## config.mk

```make
export PLATFORM = asap7
export DESIGN_NAME = sys_bridge
export DESIGN_NICKNAME = d
export VERILOG_FILES = /design/src/rtl/bridge_pkg.sv /design/src/rtl/irq_ctrl.sv /design/src/rtl/sys_bridge.sv
export SDC_FILE = /design/constraint.sdc
export NUM_CORES = 1
export LEC_CHECK = 0
export ABC_CLOCK_PERIOD_IN_PS = 1190
export BUFFER_PORTS_ARGS = -buffer_cell BUFx4_ASAP7_75t_R
export CAP_MARGIN = 20
export CORE_UTILIZATION = 40
export CORNER = TC
export DETAILED_ROUTE_END_ITERATION = 10
export PLACE_DENSITY = 0.67
export SYNTH_ARGS = -nofsm -noshare
export SYNTH_HDL_FRONTEND = slang
export SYNTH_SLANG_ARGS = --single-unit
```

## constraint.sdc

```tcl
# times in ps, capacitances in fF
create_clock -name clk_i -period 1190 [get_ports clk_i]
set_clock_uncertainty 15 [all_clocks]
set_input_delay 238 -clock clk_i [delete_from_list [all_inputs] [get_ports clk_i]]
set_output_delay 238 -clock clk_i [all_outputs]
set_load 3 [all_outputs]
```

## src/rtl/bridge_pkg.sv

```systemverilog
// Shared types and constants for the CPU-to-peripheral bus bridge.
package bridge_pkg;

  typedef enum logic [1:0] {
    IDLE   = 2'd0,
    ACCESS = 2'd1,
    RESP   = 2'd2
  } state_t;

  localparam int unsigned DEV_SPAN  = 16;
  localparam int unsigned REG_IMASK = 0;
  localparam int unsigned REG_IPEND = 4;

endpackage

```

## src/rtl/irq_ctrl.sv

```systemverilog
// Interrupt mask/pending registers and the CPU interrupt request.
// Build option BRIDGE_IRQ_EDGE_EN: sticky rising-edge pending bits with W1C; otherwise level mode.
module irq_ctrl #(
  parameter int unsigned NDEV = 2
) (
  input  logic            clk_i,
  input  logic            rst_i,
  input  logic [NDEV-1:0] irq_i,
  input  logic            mask_we_i,
  input  logic            pend_w1c_i,
  input  logic [NDEV-1:0] wdata_i,
  output logic [NDEV-1:0] imask_o,
  output logic [NDEV-1:0] ipend_o,
  output logic            int_o
);

  logic [NDEV-1:0] r_imask;
  logic [NDEV-1:0] r_ipend;

  always_ff @(posedge clk_i) begin
    if (rst_i) begin
      r_imask <= '0;
    end else if (mask_we_i) begin
      r_imask <= wdata_i;
    end
  end

`ifdef BRIDGE_IRQ_EDGE_EN
  logic [NDEV-1:0] r_irq_prev;
  logic [NDEV-1:0] w_rise;
  logic [NDEV-1:0] w_clr;

  assign w_rise = irq_i & ~r_irq_prev;
  assign w_clr  = pend_w1c_i ? wdata_i : '0;

  // Clear is applied before set so a coincident new edge is never lost.
  always_ff @(posedge clk_i) begin
    if (rst_i) begin
      r_irq_prev <= '0;
      r_ipend    <= '0;
    end else begin
      r_irq_prev <= irq_i;
      r_ipend    <= (r_ipend & ~w_clr) | w_rise;
    end
  end
`else
  logic w_unused_w1c;
  assign w_unused_w1c = pend_w1c_i;

  always_ff @(posedge clk_i) begin
    if (rst_i) begin
      r_ipend <= '0;
    end else begin
      r_ipend <= irq_i;
    end
  end
`endif

  assign imask_o = r_imask;
  assign ipend_o = r_ipend;
  assign int_o   = |(r_ipend & r_imask);

endmodule

```

## src/rtl/sys_bridge.sv

```systemverilog
// CPU-side peripheral bus initiator: address decode, 3-state access FSM, IRQ collection.
// Build option BRIDGE_IRQ_EDGE_EN selects edge-triggered pending bits (see irq_ctrl).
module sys_bridge
  import bridge_pkg::*;
#(
  parameter int unsigned NDEV     = 2,
  parameter logic [31:0] DEV_BASE = 32'h0000_7F00,
  parameter logic [31:0] REG_OFS  = 32'h0000_0080
) (
  input  logic                 clk_i,
  input  logic                 rst_i,
  input  logic                 pr_req_i,
  input  logic                 pr_we_i,
  input  logic [31:0]          pr_addr_i,
  input  logic [31:0]          pr_wd_i,
  output logic [31:0]          pr_rd_o,
  output logic                 pr_ack_o,
  output logic                 pr_err_o,
  output logic [NDEV-1:0]      dev_sel_o,
  output logic                 dev_we_o,
  output logic [1:0]           dev_add_o,
  output logic [31:0]          dev_dat_o,
  input  logic [NDEV*32-1:0]   dev_dat_i,
  input  logic [NDEV-1:0]      dev_irq_i,
  output logic                 int_o
);

  localparam int          SPAN_LSB   = $clog2(DEV_SPAN) - 2;
  localparam logic [31:0] IMASK_ADDR = REG_OFS + REG_IMASK;
  localparam logic [31:0] IPEND_ADDR = REG_OFS + REG_IPEND;

  state_t          r_state;
  state_t          w_state_next;
  logic [29:0]     r_addr;
  logic            r_we;
  logic [31:0]     r_wd;
  logic [31:0]     r_rd;
  logic            r_err;

  logic [29:0]     w_ofs;
  logic [NDEV-1:0] w_hit_dev;
  logic            w_hit_any;
  logic            w_hit_imask;
  logic            w_hit_ipend;
  logic            w_unmapped;
  logic [31:0]     w_dev_rd;
  logic [31:0]     w_rd_next;
  logic [NDEV-1:0] w_imask;
  logic [NDEV-1:0] w_ipend;
  logic            w_mask_we;
  logic            w_pend_w1c;
  logic            w_unused_addr;

  assign w_unused_addr = ^pr_addr_i[1:0];

  // Word offset into the device window; addresses below the base wrap high and miss.
  assign w_ofs = r_addr - DEV_BASE[31:2];

  for (genvar gi = 0; gi < NDEV; gi++) begin : g_dec
    assign w_hit_dev[gi] = ((w_ofs >> SPAN_LSB) == 30'(gi));
  end

  assign w_hit_any   = |w_hit_dev;
  assign w_hit_imask = (w_ofs == IMASK_ADDR[31:2]);
  assign w_hit_ipend = (w_ofs == IPEND_ADDR[31:2]);
  assign w_unmapped  = ~(w_hit_any | w_hit_imask | w_hit_ipend);

  always_comb begin
    w_dev_rd = '0;
    for (int k = 0; k < NDEV; k++) begin
      if (w_hit_dev[k]) begin
        w_dev_rd = w_dev_rd | dev_dat_i[k*32 +: 32];
      end
    end
  end

  always_comb begin
    w_rd_next = '0;
    if (w_hit_any) begin
      w_rd_next = w_dev_rd;
    end else if (w_hit_imask) begin
      w_rd_next = 32'(w_imask);
    end else if (w_hit_ipend) begin
      w_rd_next = 32'(w_ipend);
    end
  end

  always_ff @(posedge clk_i) begin
    if (rst_i) begin
      r_state <= IDLE;
    end else begin
      r_state <= w_state_next;
    end
  end

  always_comb begin
    w_state_next = r_state;
    case (r_state)
      IDLE:    if (pr_req_i) w_state_next = ACCESS;
      ACCESS:  w_state_next = RESP;
      RESP:    w_state_next = IDLE;
      default: w_state_next = IDLE;
    endcase
  end

  always_comb begin
    dev_sel_o  = '0;
    dev_we_o   = 1'b0;
    pr_ack_o   = 1'b0;
    pr_err_o   = 1'b0;
    w_mask_we  = 1'b0;
    w_pend_w1c = 1'b0;
    case (r_state)
      ACCESS: begin
        dev_sel_o  = w_hit_dev;
        dev_we_o   = r_we & w_hit_any;
        w_mask_we  = r_we & w_hit_imask;
        w_pend_w1c = r_we & w_hit_ipend;
      end
      RESP: begin
        pr_ack_o = 1'b1;
        pr_err_o = r_err;
      end
      default: ;
    endcase
  end

  always_ff @(posedge clk_i) begin
    if (rst_i) begin
      r_addr <= '0;
      r_we   <= 1'b0;
      r_wd   <= '0;
      r_rd   <= '0;
      r_err  <= 1'b0;
    end else begin
      if (r_state == IDLE && pr_req_i) begin
        r_addr <= pr_addr_i[31:2];
        r_we   <= pr_we_i;
        r_wd   <= pr_wd_i;
      end
      if (r_state == ACCESS) begin
        r_rd  <= w_rd_next;
        r_err <= w_unmapped;
      end
    end
  end

  assign pr_rd_o   = r_rd;
  assign dev_add_o = r_addr[1:0];
  assign dev_dat_o = r_wd;

  irq_ctrl #(.NDEV(NDEV)) u_irq_ctrl (
    .clk_i      (clk_i),
    .rst_i      (rst_i),
    .irq_i      (dev_irq_i),
    .mask_we_i  (w_mask_we),
    .pend_w1c_i (w_pend_w1c),
    .wdata_i    (r_wd[NDEV-1:0]),
    .imask_o    (w_imask),
    .ipend_o    (w_ipend),
    .int_o      (int_o)
  );

endmodule

```

-- Word-level counts from Yosys, hierarchy flattened
Cells that the tools add are included.
- $add $sub $neg: 1
- muxes and demuxes: 12
- reduce and logical (&&, ||, !) cells: 5
- eq/ne operators: 6
- bitwise operators: 7
- operators by type and width (kind ; number):
    $mux W32 ; 3
    $eq A30 B6 Y1 const B ; 2
    $or A32 B32 Y32 ; 1
    $logic_not A30 Y1 ; 1
    $sub A30 B13 Y30 const B ; 1
    $eq A28 B1 Y1 const B ; 1
    $mux W2 ; 4
    $mux W1 ; 4
    $pmux W2 S2 ; 1
    $reduce_or A2 Y1 ; 2
    $and A1 B1 Y1 ; 2
    $and A2 B2 Y2 ; 1
    $eq A2 B1 Y1 const B ; 1
    $eq A2 B2 Y1 const B ; 1
    $logic_not A2 Y1 ; 1
    $ne A2 B2 Y1 const B ; 1
    $or A1 B1 Y1 ; 2
    $logic_and A1 B1 Y1 ; 1
    $not A1 Y1 ; 1
- register bits after elaboration: 102
- output and inout bits: 72
- logic and storage cells: 39

-- Depth between registers and ports, before layout
Gate-level depths: netlist of run 1.
- depth in word-level cells: 6
- depth in mapped cells: 9
- depth with buffers taken out: 7

-- Cells and area by module
From an unflattened synthesis of run 1, not the netlist that was laid out.
- cell total of the unflattened synthesis: 521
- area, all modules: 68.949 sq um
- modules (own cells, without submodules) (module ; times used ; area an instance (sq um) ; cells each):
    sys_bridge ; 1 ; 66.631 ; 503
    irq_ctrl ; 1 ; 2.318 ; 18

-- Least setup slack after synthesis of run 1
Ideal clock, no wire load.
- kind: flip-flop to output port
- start point: register r_addr[9]
- end point: output dev_sel_o[0]
- path slack: 615.0 ps
- arrival time: 322.0 ps
- cell stages (with the launch flop): 10
- required time: 937.0 ps
- path buffers: 2
- path through: DFFHQNx1 > OR4x2 > OR2x2 > BUFx6f > AO21x1 > OA211x2 > AND2x2 > BUFx5 > NAND3x2 > NOR2x1
- word-level cells in the longest chain between the ends: 3
- ends and longest elaborated chain (element ; RTL line ; source):
    from (decl) ; sys_bridge.sv:34 ; logic [29:0] r_addr;
    from (signal assigned) ; sys_bridge.sv:137 ; r_addr <= pr_addr_i[31:2];
    $sub A30 B13 Y30 ; sys_bridge.sv:57 ; assign w_ofs = r_addr - DEV_BASE[31:2];
    $logic_not A30 Y1 ; sys_bridge.sv:60 ; assign w_hit_dev[gi] = ((w_ofs >> SPAN_LSB) == 30'(gi));
    $mux W2 ; sys_bridge.sv:113 ; case (r_state)
    to (decl) ; sys_bridge.sv:19 ; output logic [NDEV-1:0] dev_sel_o,
Every way passes these cells.

-- Worst setup path after layout of run 1
Ends and elaborated chain as after synthesis.

==> qor.yml, run 1 <==
cts:
  clk_pin_slew_ps: 31
  holdBufCountCts: 0
  cts_tree: "built"
  insertion_delay_ps: 67
  numCtsBuffers: 9
  cts.htree.levels: 3
  cts.repair.resized: 0
  cts_buffer_depth: 2
  cts.sinks: 102
  cts_setup_buffers: 0
  clock-root-buffer: "BUFx4"
critical_path:
  critPathArrivalTime_ps: 476
  ff2ff_setup_slack_ps: 759
  critPathKind: "flip-flop to output port"
  crit_start: "r_addr[9]"
  cp_slowest_cell: "DFFHQNx1"
  worst_path_dominant_cell_family: "simple AND/OR/NAND/NOR gates"
  rr_endpoint: "pr_rd_o[24]"
  r2r_cells: 7
  max_stage_delay_ps: 75
  endpoint_kind: "output port"
  worstPathCellList: "OR4x2 -> OR2x2 -> AND3x1 -> XOR2x1 -> AND5x2 -> NAND3x2 -> NOR2x1 -> BUFx4"
  path_max_fanout: 32
  critPathRequiredTime_ps: 937
  r2r-start: "r_addr[9]"
  critical_path_buf_inv_count: 1
  critPathLaunchType: "flip-flop"
synthesis:
  yosys-top-cells-count: "DFFHQNx1 (102), INVx1 (84), AND2x2 (68), OA211x2 (68), NAND2x1 (65)"
  yosysTopAreaCell: "DFFHQNx1"
  synth_seq_cells: 102
  synthTopCellsByArea: "DFFHQNx1 (39%), OA211x2 (11%), AND2x2 (7.9%)"
  synth_cell_types: 39
  synth_top_area_frac: 0.394
  syn-instance-count: 601
  async_flop_share: 0
  synth.most_common_cell: "DFFHQNx1"
  synth_warnings: 1
  ys_seq_area_frac: 0.394
  netlist_area_um2: 75.4
  synthFlopType: "DFFHQNx1"
  syn_avg_cell_area_um2: 0.125
  syn_nets: 735
sta:
  worstMarginPinSlew_ps: 235
  fin_hold_ws_ps: 43.5
  maxSlewHeadroom: 0.267
  hold_violations: 0
  fmax_mhz: 1370
  rsz0062_at_grt: "no"
  maxSlewViolCount: 0
  min_period_over_period: 0.613
  setup_violations: 0
  setup_tns_ps: 0
  finalCriticalPeriod_ps: 729
floorplan:
  die_w_um: 15.7
  start_util: 0.409
  fp.dieH_um: 15.7
  fp-row-count: 50
  die-area_um2: 247
  core_area_um2: 184
  ios: 206
placement:
  dp_cells: 862
  place_congestion: 0.550
  port_buffers: 203
  hpwl_mm: 1.33
final_layout:
  fillers: 956
  nNetsFinal: 907
  fin_util: 0.527
  drive_gt1_frac: 0.537
  final_cell_count_no_fill: 878
  n_antenna_cell: 0
  syn2layout_area_growth_pct: 28.9
power_and_ir_drop:
  power.leakage_nw: 93.3
  power.share.clock: 0.237
  power.internal_mw: 0.159
  peakVddDrop_mv: 0.719
  p_seq_frac: 0.499
  switchingPower_mw: 0.0679
  comb_power_share: 0.264
  swShare: 0.299
  p_per_area_nw_per_um2: 2340
route:
  wirelength_mm: 1.74
  ant_nets: 0
  drt_pass1_iterations: 4
  vias: 5807
  drt_iter0_drc: 157
  drt-wirelength-per-cell_um: 1.98
  drc_errors: 0
  via_per_inst: 6.61
grt:
  grt_pass1_vias: 5669
  grt_pass1_wl_mm: 2.75
  grt_max_degree: 65
  gr-usage-all-layers: 0.0858
  grt-ovfl-total: 0
worst_hold_path:
  hold_depth: 1
  min_to: "r_err"
  hp-start: "r_err"
  hold_class: "flip-flop to flip-flop"
job:
  cap_violations: 0
outcome:
  status: "finished, final reports clean"
==> worst register-to-register path: stages (launching register included) <==
cell and delay, ps:
DFFHQNx1 75, OR4x2 60, OA21x2 30, XOR2x2 32
AND5x1 47, AND2x2 71, AND4x1 67, OA21x2 23
==> power groups by stage <==
| stage | combinational (mW) | clock (mW) | sequential, mW |
|---|---|---|---|
| floorplan | 0.0423 | 0 | 0.117 |
| global placement | 0.0596 | 0 | 0.118 |
| detailed placement | 0.0601 | 0 | 0.118 |
| CTS | 0.0603 | 0.0554 | 0.113 |
| global route | 0.0627 | 0.0583 | 0.114 |
| finish | 0.0599 | 0.0539 | 0.113 |
==> per-stage QoR <==
| step | setup WS [ps] | total power [mW] | cell area (µm²) |
|---|---|---|---|
| finish | 461 | 0.227 | 97.2 |
| global route | 444 | 0.235 | 97.2 |
| CTS | 462 | 0.229 | 97.2 |
| detailed placement | 542 | 0.178 | 95.6 |
| global placement | 545 | 0.177 | 95.6 |
| floorplan | 615 | 0.159 | 75.4 |
==> cell usage in the layout (no fill, tap or decap), types with 2 or more instances in the layout <==
| cell | synthesis | final |
|---|---|---|
| AO31x2 | 3 | 3 |
| AOI211x1 | 3 | 3 |
| AND3x1 | 14 | 14 |
| INVx6 | 0 | 2 |
| INVx1 | 84 | 83 |
| BUFx4 | 1 | 212 |
| AO221x1 | 2 | 2 |
| AO21x1 | 36 | 36 |
| BUFx3 | 1 | 4 |
| NAND2x1 | 65 | 65 |
| AND2x4 | 2 | 2 |
| XOR2x2 | 2 | 2 |
| INVx3 | 0 | 3 |
| AND5x2 | 3 | 3 |
| NAND3x1 | 2 | 2 |
| OA21x2 | 38 | 38 |
| DFFHQNx1 | 102 | 102 |
| AND5x1 | 2 | 2 |
| AND2x2 | 68 | 68 |
| AND4x1 | 39 | 39 |
| NOR2x1 | 5 | 5 |
| OA211x2 | 68 | 68 |
| AND4x2 | 3 | 3 |
==> state kept, by name, indices dropped and copies added (netlist names) <==
name and cells:
dev_dat_o 32, pr_rd_o 32, r_addr 30, r_state 2
u_irq_ctrl.imask_o 2, u_irq_ctrl.ipend_o 2, r_err 1, r_we 1
==> cells by family after synthesis <==
kind of cell / Yosys count / synth area share
xor gates and xnor gates: 3 / 0.00657
and+or+nand+nor: 213 / 0.275
AOI/OAI and AO/OA: 153 / 0.225
buffers and inverters: 130 / 0.0988
DFF: 102 / 0.394
==> final cells by class <==
cell class,count,area (µm²),share of cell area
clock inverters,6,0.554,0.00570
repair buffers,207,21.1,0.217
well taps,100,2.92,0.0300
flip-flops and latches,102,29.7,0.306
clock buffers,10,1.04,0.0106
multi-input cells,369,38.2,0.393
inverters,84,3.69,0.0379
==> how the worst max path moves through the flow <==
stage / to / slack (ps) / depth (start not counted)
finish: dev_sel_o[0] / 461 / 8
global route: dev_sel_o[0] / 444 / 8
CTS: dev_sel_o[0] / 462 / 8
detailed placement: dev_sel_o[0] / 542 / 8
global placement: dev_sel_o[0] / 545 / 8
floorplan: dev_sel_o[0] / 615 / 9
==> metal layers <==
layer | track usage | wire length [µm] | share of wire | up-vias
M5 | 0.0367 | 110 | 0.063 | 0
M4 | 0.0353 | 202 | 0.12 | 122
M7 | 0 | 0 | 0 | -
M6 | 0 | 0 | 0 | 0
M2 | 0.193 | 672 | 0.39 | 2976
M3 | 0.157 | 753 | 0.43 | 329
M1 | - | - | - | 2380
Note: power is estimated with default switching activity, not from simulation.
==> run 2, diff against run 1 <==
- ABC_CLOCK_PERIOD_IN_PS: 1190 -> 639
- PLACE_DENSITY: 0.67 -> 0.69
- clock period: 1190 -> 639 ps (I/O delays scaled with it)
==> qor.yml, run 2 (synthesis results as in run 1) <==
route:
  wl_m4_um: 194  # -4.0%
  drt-wirelength-per-cell_um: 1.99  # +0.69%
  wirelength_mm: 1.76  # +0.92%
  via_per_inst: 6.62  # about the same
  wl_m3_um: 764  # +1.5%
  drt_iter0_drc: 140  # -11%
  vias: 5825  # +0.31%
  wl_m2_um: 680  # +1.2%
  ant_nets: 0  # unchanged
  drc_errors: 0  # unchanged
  drt_pass1_iterations: 3  # -1
floorplan:
  die-area_um2: 247  # unchanged
  fp.dieH_um: 15.7  # unchanged
  core_area_um2: 184  # unchanged
  ios: 206  # unchanged
  die_w_um: 15.7  # unchanged
  start_util: 0.409  # unchanged
  fp-row-count: 50  # unchanged
job:
  cap_violations: 0  # unchanged
sta:
  fmax_mhz: 1800
  setup_violations: 0  # unchanged
  maxSlewViolCount: 0  # unchanged
  finalCriticalPeriod_ps: 554
  fin_hold_ws_ps: 42.9  # -0.539 ps
  maxSlewHeadroom: 0.155  # -0.111
  rsz0062_at_grt: "no"
  worstMarginPinSlew_ps: 270  # +35.6 ps
  min_period_over_period: 0.868
  setup_tns_ps: 0  # unchanged
  hold_violations: 0  # unchanged
cts:
  cts_setup_buffers: 0  # unchanged
  cts.htree.levels: 3  # unchanged
  cts.repair.resized: 0  # unchanged
  cts.sinks: 102  # unchanged
  clock-root-buffer: "BUFx4"
  holdBufCountCts: 0  # unchanged
  cts_buffer_depth: 2  # unchanged
  insertion_delay_ps: 69  # +2 ps
  cts_tree: "built"
  numCtsBuffers: 9  # unchanged
  clk_pin_slew_ps: 33  # +2 ps
final_layout:
  layout_common_cells: "BUFx4 (212), DFFHQNx1 (102), INVx1 (83)"
  nNetsFinal: 909  # +0.22%
  drive_gt1_frac: 0.538  # +0.00119
  final_area_um2: 98.9  # +1.7%
  final_cell_count_no_fill: 880  # +0.23%
  fillers: 936  # -2.1%
  layout_commonest_cell: "BUFx4"
  syn2layout_area_growth_pct: 31.1
  n_antenna_cell: 0  # unchanged
grt:
  grt_pass1_wl_mm: 2.78  # +1.1%
  grt_max_degree: 128  # +97%
  grt-ovfl-total: 0  # unchanged
  gr-usage-all-layers: 0.0859  # +0.000102
  grt_pass1_vias: 5744  # +1.3%
placement:
  place_congestion: 0.548  # -0.44%
  dp_cells: 864  # +0.23%
  port_buffers: 203  # unchanged
  post_dp_cell_area_um2: 95.9  # +0.24%
  hpwl_mm: 1.29  # -2.6%
critical_path:
  critPathArrivalTime_ps: 412  # -65 ps
  endpoint_kind: "output port"
  critPathLaunchType: "flip-flop"
  path_max_fanout: 6  # -81%
  critPathRequiredTime_ps: 496  # -441 ps
  critPathKind: "flip-flop to output port"
worst_hold_path:
  hold_class: "flip-flop to flip-flop"
power_and_ir_drop:
  power.leakage_nw: 95.2  # +2.0%
  p_per_area_nw_per_um2: 4660  # +100%
  peakVddDrop_mv: 1.58  # +120%
outcome:
  status: "finished, final reports clean"
==> run 2: power breakdown <==
part	internal [mW]	switching, mW	total [mW]
Combinational	0.0633	0.0502	0.114
Clock	0.0629	0.0735	0.136
Sequential	0.201	0.0101	0.211
Total	0.327	0.134	0.461
==> run 2: routing by layer <==
metal / vias up / share of wire / GRT usage
M1: 2382 / - / -
M5: 0 / 0.066 / 0.0334
M4: 120 / 0.11 / 0.0374
M2: 2989 / 0.39 / 0.191
M3: 334 / 0.44 / 0.160
M6: 0 / 0 / 0
M7: - / 0 / 0
==> run 2: worst paths after layout <==
check | start | to | slack [ps] | cells after the start
worst max-delay path | r_addr[9] | dev_sel_o[0] | 85 | 8
worst min-delay path | r_err | r_err | 43 | 1
worst max register to register | r_addr[9] | pr_rd_o[31] | 211 | 8
worst min register to register | r_err | r_err | 43 | 1
==> run 2: through the flow <==
stage                     utilization  total power, mW  setup WS, ps
after floorplan                     -            0.296           174
after global placement          0.520            0.331           166
after detailed placement        0.520            0.332           163
after CTS                       0.536            0.463          82.9
after global routing            0.536            0.474          69.5
final                           0.536            0.461          84.6
==> run 2: critical path: stages (launching register included) <==
cell and delay [ps]:
DFFHQNx1 76, OR4x2 60, OR2x2 39, AND3x1 24
XOR2x1 29, AND5x2 37, NAND3x2 22, NOR2x1 13
BUFx4 39
==> run 2: cell type report <==
| class | count | area, µm² | share of cell area |
|---|---|---|---|
| clock buffer | 11 | 1.79 | 0.0181 |
| clock inverter | 5 | 1.20 | 0.0121 |
| inverter | 84 | 3.69 | 0.0373 |
| multi-input combinational | 369 | 38.2 | 0.387 |
| sequential | 102 | 29.7 | 0.301 |
| tap | 100 | 2.92 | 0.0295 |
| timing repair buffer | 209 | 21.3 | 0.215 |
==> run 3, diff against run 2 <==
- ABC_AREA: unset -> 1
- PLACE_DENSITY: 0.69 -> 0.68
==> qor.yml, run 3 <==
grt:
  grt.busiest_layer: "M2"
  m2_usage: 0.198  # +0.00671
  use_m4: 0.0345  # -0.00283
  gr-usage-all-layers: 0.0846  # -0.00125
  grt_pass1_vias: 5938  # +3.4%
  grt-ovfl-total: 0  # unchanged
  grt_pass1_wl_mm: 2.90  # +4.3%
  grt_max_degree: 62  # -52%
  use_m3: 0.150  # -0.0100
final_layout:
  nNetsFinal: 985  # +8.4%
  final_area_um2: 106  # +6.8%
  fin_util: 0.527  # -0.00872
  final_cell_count_no_fill: 960  # +9.1%
  layout_commonest_cell: "BUFx4"
  drive_gt1_frac: 0.439  # -0.0992
  n_antenna_cell: 0  # unchanged
  layout_common_cells: "BUFx4 (212), INVx1 (110), OA21x2 (102), DFFHQNx1 (102), NAND2x1 (80)"
  fillers: 1032  # +10%
  syn2layout_area_growth_pct: 28.8
sta:
  finalCriticalPeriod_ps: 577  # +22.4 ps
  min_period_over_period: 0.903  # +0.0350
  rsz0062_at_grt: "no"
  setup_violations: 0  # unchanged
  setup_tns_ps: 0  # unchanged
  fmax_mhz: 1730  # -3.9%
  worstMarginPinSlew_ps: 265  # -5.27 ps
  hold_violations: 0  # unchanged
  maxSlewHeadroom: 0.172  # +0.0165
  maxSlewViolCount: 0  # unchanged
placement:
  place_congestion: 0.580  # +5.8%
  post_dp_cell_area_um2: 103  # +7.3%
  hpwl_mm: 1.44  # +11%
  dp_cells: 944  # +9.3%
  port_buffers: 203  # unchanged
cts:
  holdBufCountCts: 0  # unchanged
  cts.repair.resized: 0  # unchanged
  insertion_delay_ps: 69  # about the same
  cts.htree.levels: 3  # unchanged
  cts_buffer_depth: 2  # unchanged
  cts.sinks: 102  # unchanged
  clk_pin_slew_ps: 34  # about the same
  cts_setup_buffers: 0  # unchanged
  clock-root-buffer: "BUFx4"
  numCtsBuffers: 9  # unchanged
  cts_tree: "built"
worst_hold_path:
  hold_depth: 2  # +1
  hold_class: "flip-flop to flip-flop"
synthesis:
  synthTopCellsByArea: "DFFHQNx1 (36%), OA21x2 (13%), AOI21x1 (11%)"
  syn_nets: 803  # +9.3%
  synth_compound_gate_area_share: 0.272  # +0.0469
  synth_cell_types: 29  # -26%
  synth-xor-area-share: 0.0119  # +0.00535
  synth_comb_area_leader: "compound AO/OA/AOI/OAI gates"
  netlist_area_um2: 81.9  # +8.6%
  ys_seq_area_frac: 0.363  # -0.0313
  synthFlopType: "DFFHQNx1"
  syn_avg_cell_area_um2: 0.122  # -2.4%
  yosys.area_share.simple: 0.252  # -0.0238
  synth_seq_cells: 102  # unchanged
  synth.most_common_cell: "INVx1"
  yosysTopAreaCell: "DFFHQNx1"
  syn-instance-count: 669  # +11%
  yosys-top-cells-count: "INVx1 (112), DFFHQNx1 (102), OA21x2 (102), NAND2x1 (80), AOI21x1 (74)"
  synth_top_area_frac: 0.363  # -0.0313
  yosys.area_share.adder: 0  # unchanged
  synth_warnings: 1  # unchanged
  async_flop_share: 0  # unchanged
route:
  wirelength_mm: 1.83  # +4.4%
  via_per_inst: 6.21  # -6.2%
  drt_iter0_drc: 107  # -24%
  ant_nets: 0  # unchanged
  drt_pass1_iterations: 2  # -1
  drt-wirelength-per-cell_um: 1.91  # -4.3%
  vias: 5960  # +2.3%
  drc_errors: 0  # unchanged
critical_path:
  endpoint_kind: "output port"
  critPathKind: "flip-flop to output port"
  critPathArrivalTime_ps: 434  # +22 ps
  path_max_fanout: 6  # unchanged
  ff2ff_setup_slack_ps: 187  # -23 ps
  r2r_cells: 14  # +6
  critPathRequiredTime_ps: 496  # about the same
  critPathLaunchType: "flip-flop"
power_and_ir_drop:
  switchingPower_mw: 0.143  # +6.6%
  power.share.clock: 0.292  # -0.004
  swShare: 0.304  # +0.0141
  peakVddDrop_mv: 1.30  # -17%
  comb_power_share: 0.262  # +0.016
  p_per_area_nw_per_um2: 4440  # -4.7%
  power.internal_mw: 0.326  # -0.32%
  p_seq_frac: 0.446  # -0.011
  totalPowerFinal_mw: 0.469  # +1.7%
  power.leakage_nw: 101  # +5.9%
floorplan:
  die_w_um: 16.3  # +3.7%
  die-area_um2: 266  # +7.5%
  fp.dieH_um: 16.3  # +3.7%
  fp-row-count: 52  # +4.0%
  start_util: 0.409  # about the same
  core_area_um2: 200  # +8.5%
  ios: 206  # unchanged
outcome:
  status: "finished, final reports clean"
job:
  cap_violations: 0  # unchanged
-- run 3: changes by cell type after synthesis, moves of 15 or more --
| cell | change |
|---|---|
| AND2x2 | -58 |
| AND4x1 | -34 |
| NOR2x1 | +53 |
| AO21x1 | -30 |
| OA211x2 | -56 |
| NAND2x1 | +15 |
| AOI21x1 | +73 |
| INVx1 | +28 |
| OA21x2 | +64 |
-- run 3: kinds of logic after synthesis --
logic type / Yosys count
compound gates: 205
simple gates: 204
buf+inv: 152
flops: 102
xor+xnor: 6
-- run 3: cell type report --
type,instances,area [µm²],share of cell area
Tap cell,104,3.03,0.0287
Multi-Input combinational cell,415,43.8,0.415
Clock buffer,11,1.79,0.0170
Sequential cell,102,29.7,0.282
Clock inverter,5,0.831,0.00788
Timing Repair Buffer,209,21.2,0.201
Inverter,114,5.04,0.0478
-- run 3: critical path, stage by stage (launching register included) --
cell and delay [ps]:
DFFHQNx1 75, NAND2x2 32, NOR2x2 27, NAND2x2 26, NOR2x2 18, AOI21x1 23, NOR2x1 20, NAND2x1 19
NOR2x2 29, NAND2x1 25, AOI21x1 16, AND2x2 23, BUFx4 28
-- run 3: power by group through the flow --
stage | Sequential [mW] | Combinational [mW] | Clock (mW)
after floorplan | 0.215 | 0.0867 | 0
after global placement | 0.217 | 0.122 | 0
after detailed placement | 0.217 | 0.123 | 0
after CTS | 0.209 | 0.124 | 0.140
after global routing | 0.210 | 0.128 | 0.144
final | 0.209 | 0.123 | 0.137
-- run 3: stage by stage --
step	hold WS (ps)	worst slack [ps]
CTS	51.5	60.6
global route	53.2	40.3
global placement	51.5	145
floorplan	49.4	172
finish	51.3	62.2
detailed placement	52.2	143
-- run 3: worst paths after layout --
check,to,from
worst min-delay path,pr_rd_o[1],pr_rd_o[1]
worst min register to register,pr_rd_o[1],pr_rd_o[1]
worst max register to register,pr_rd_o[4],r_addr[10]
worst max-delay path,dev_we_o,r_addr[13]
-- run 3: metal layers --
| metal | routed length (µm) | vias to the layer above |
|---|---|---|
| M2 | 739 | 3063 |
| M7 | 0 | - |
| M5 | 98 | 0 |
| M4 | 217 | 89 |
| M1 | - | 2484 |
| M3 | 777 | 324 |
| M6 | 0 | 0 |
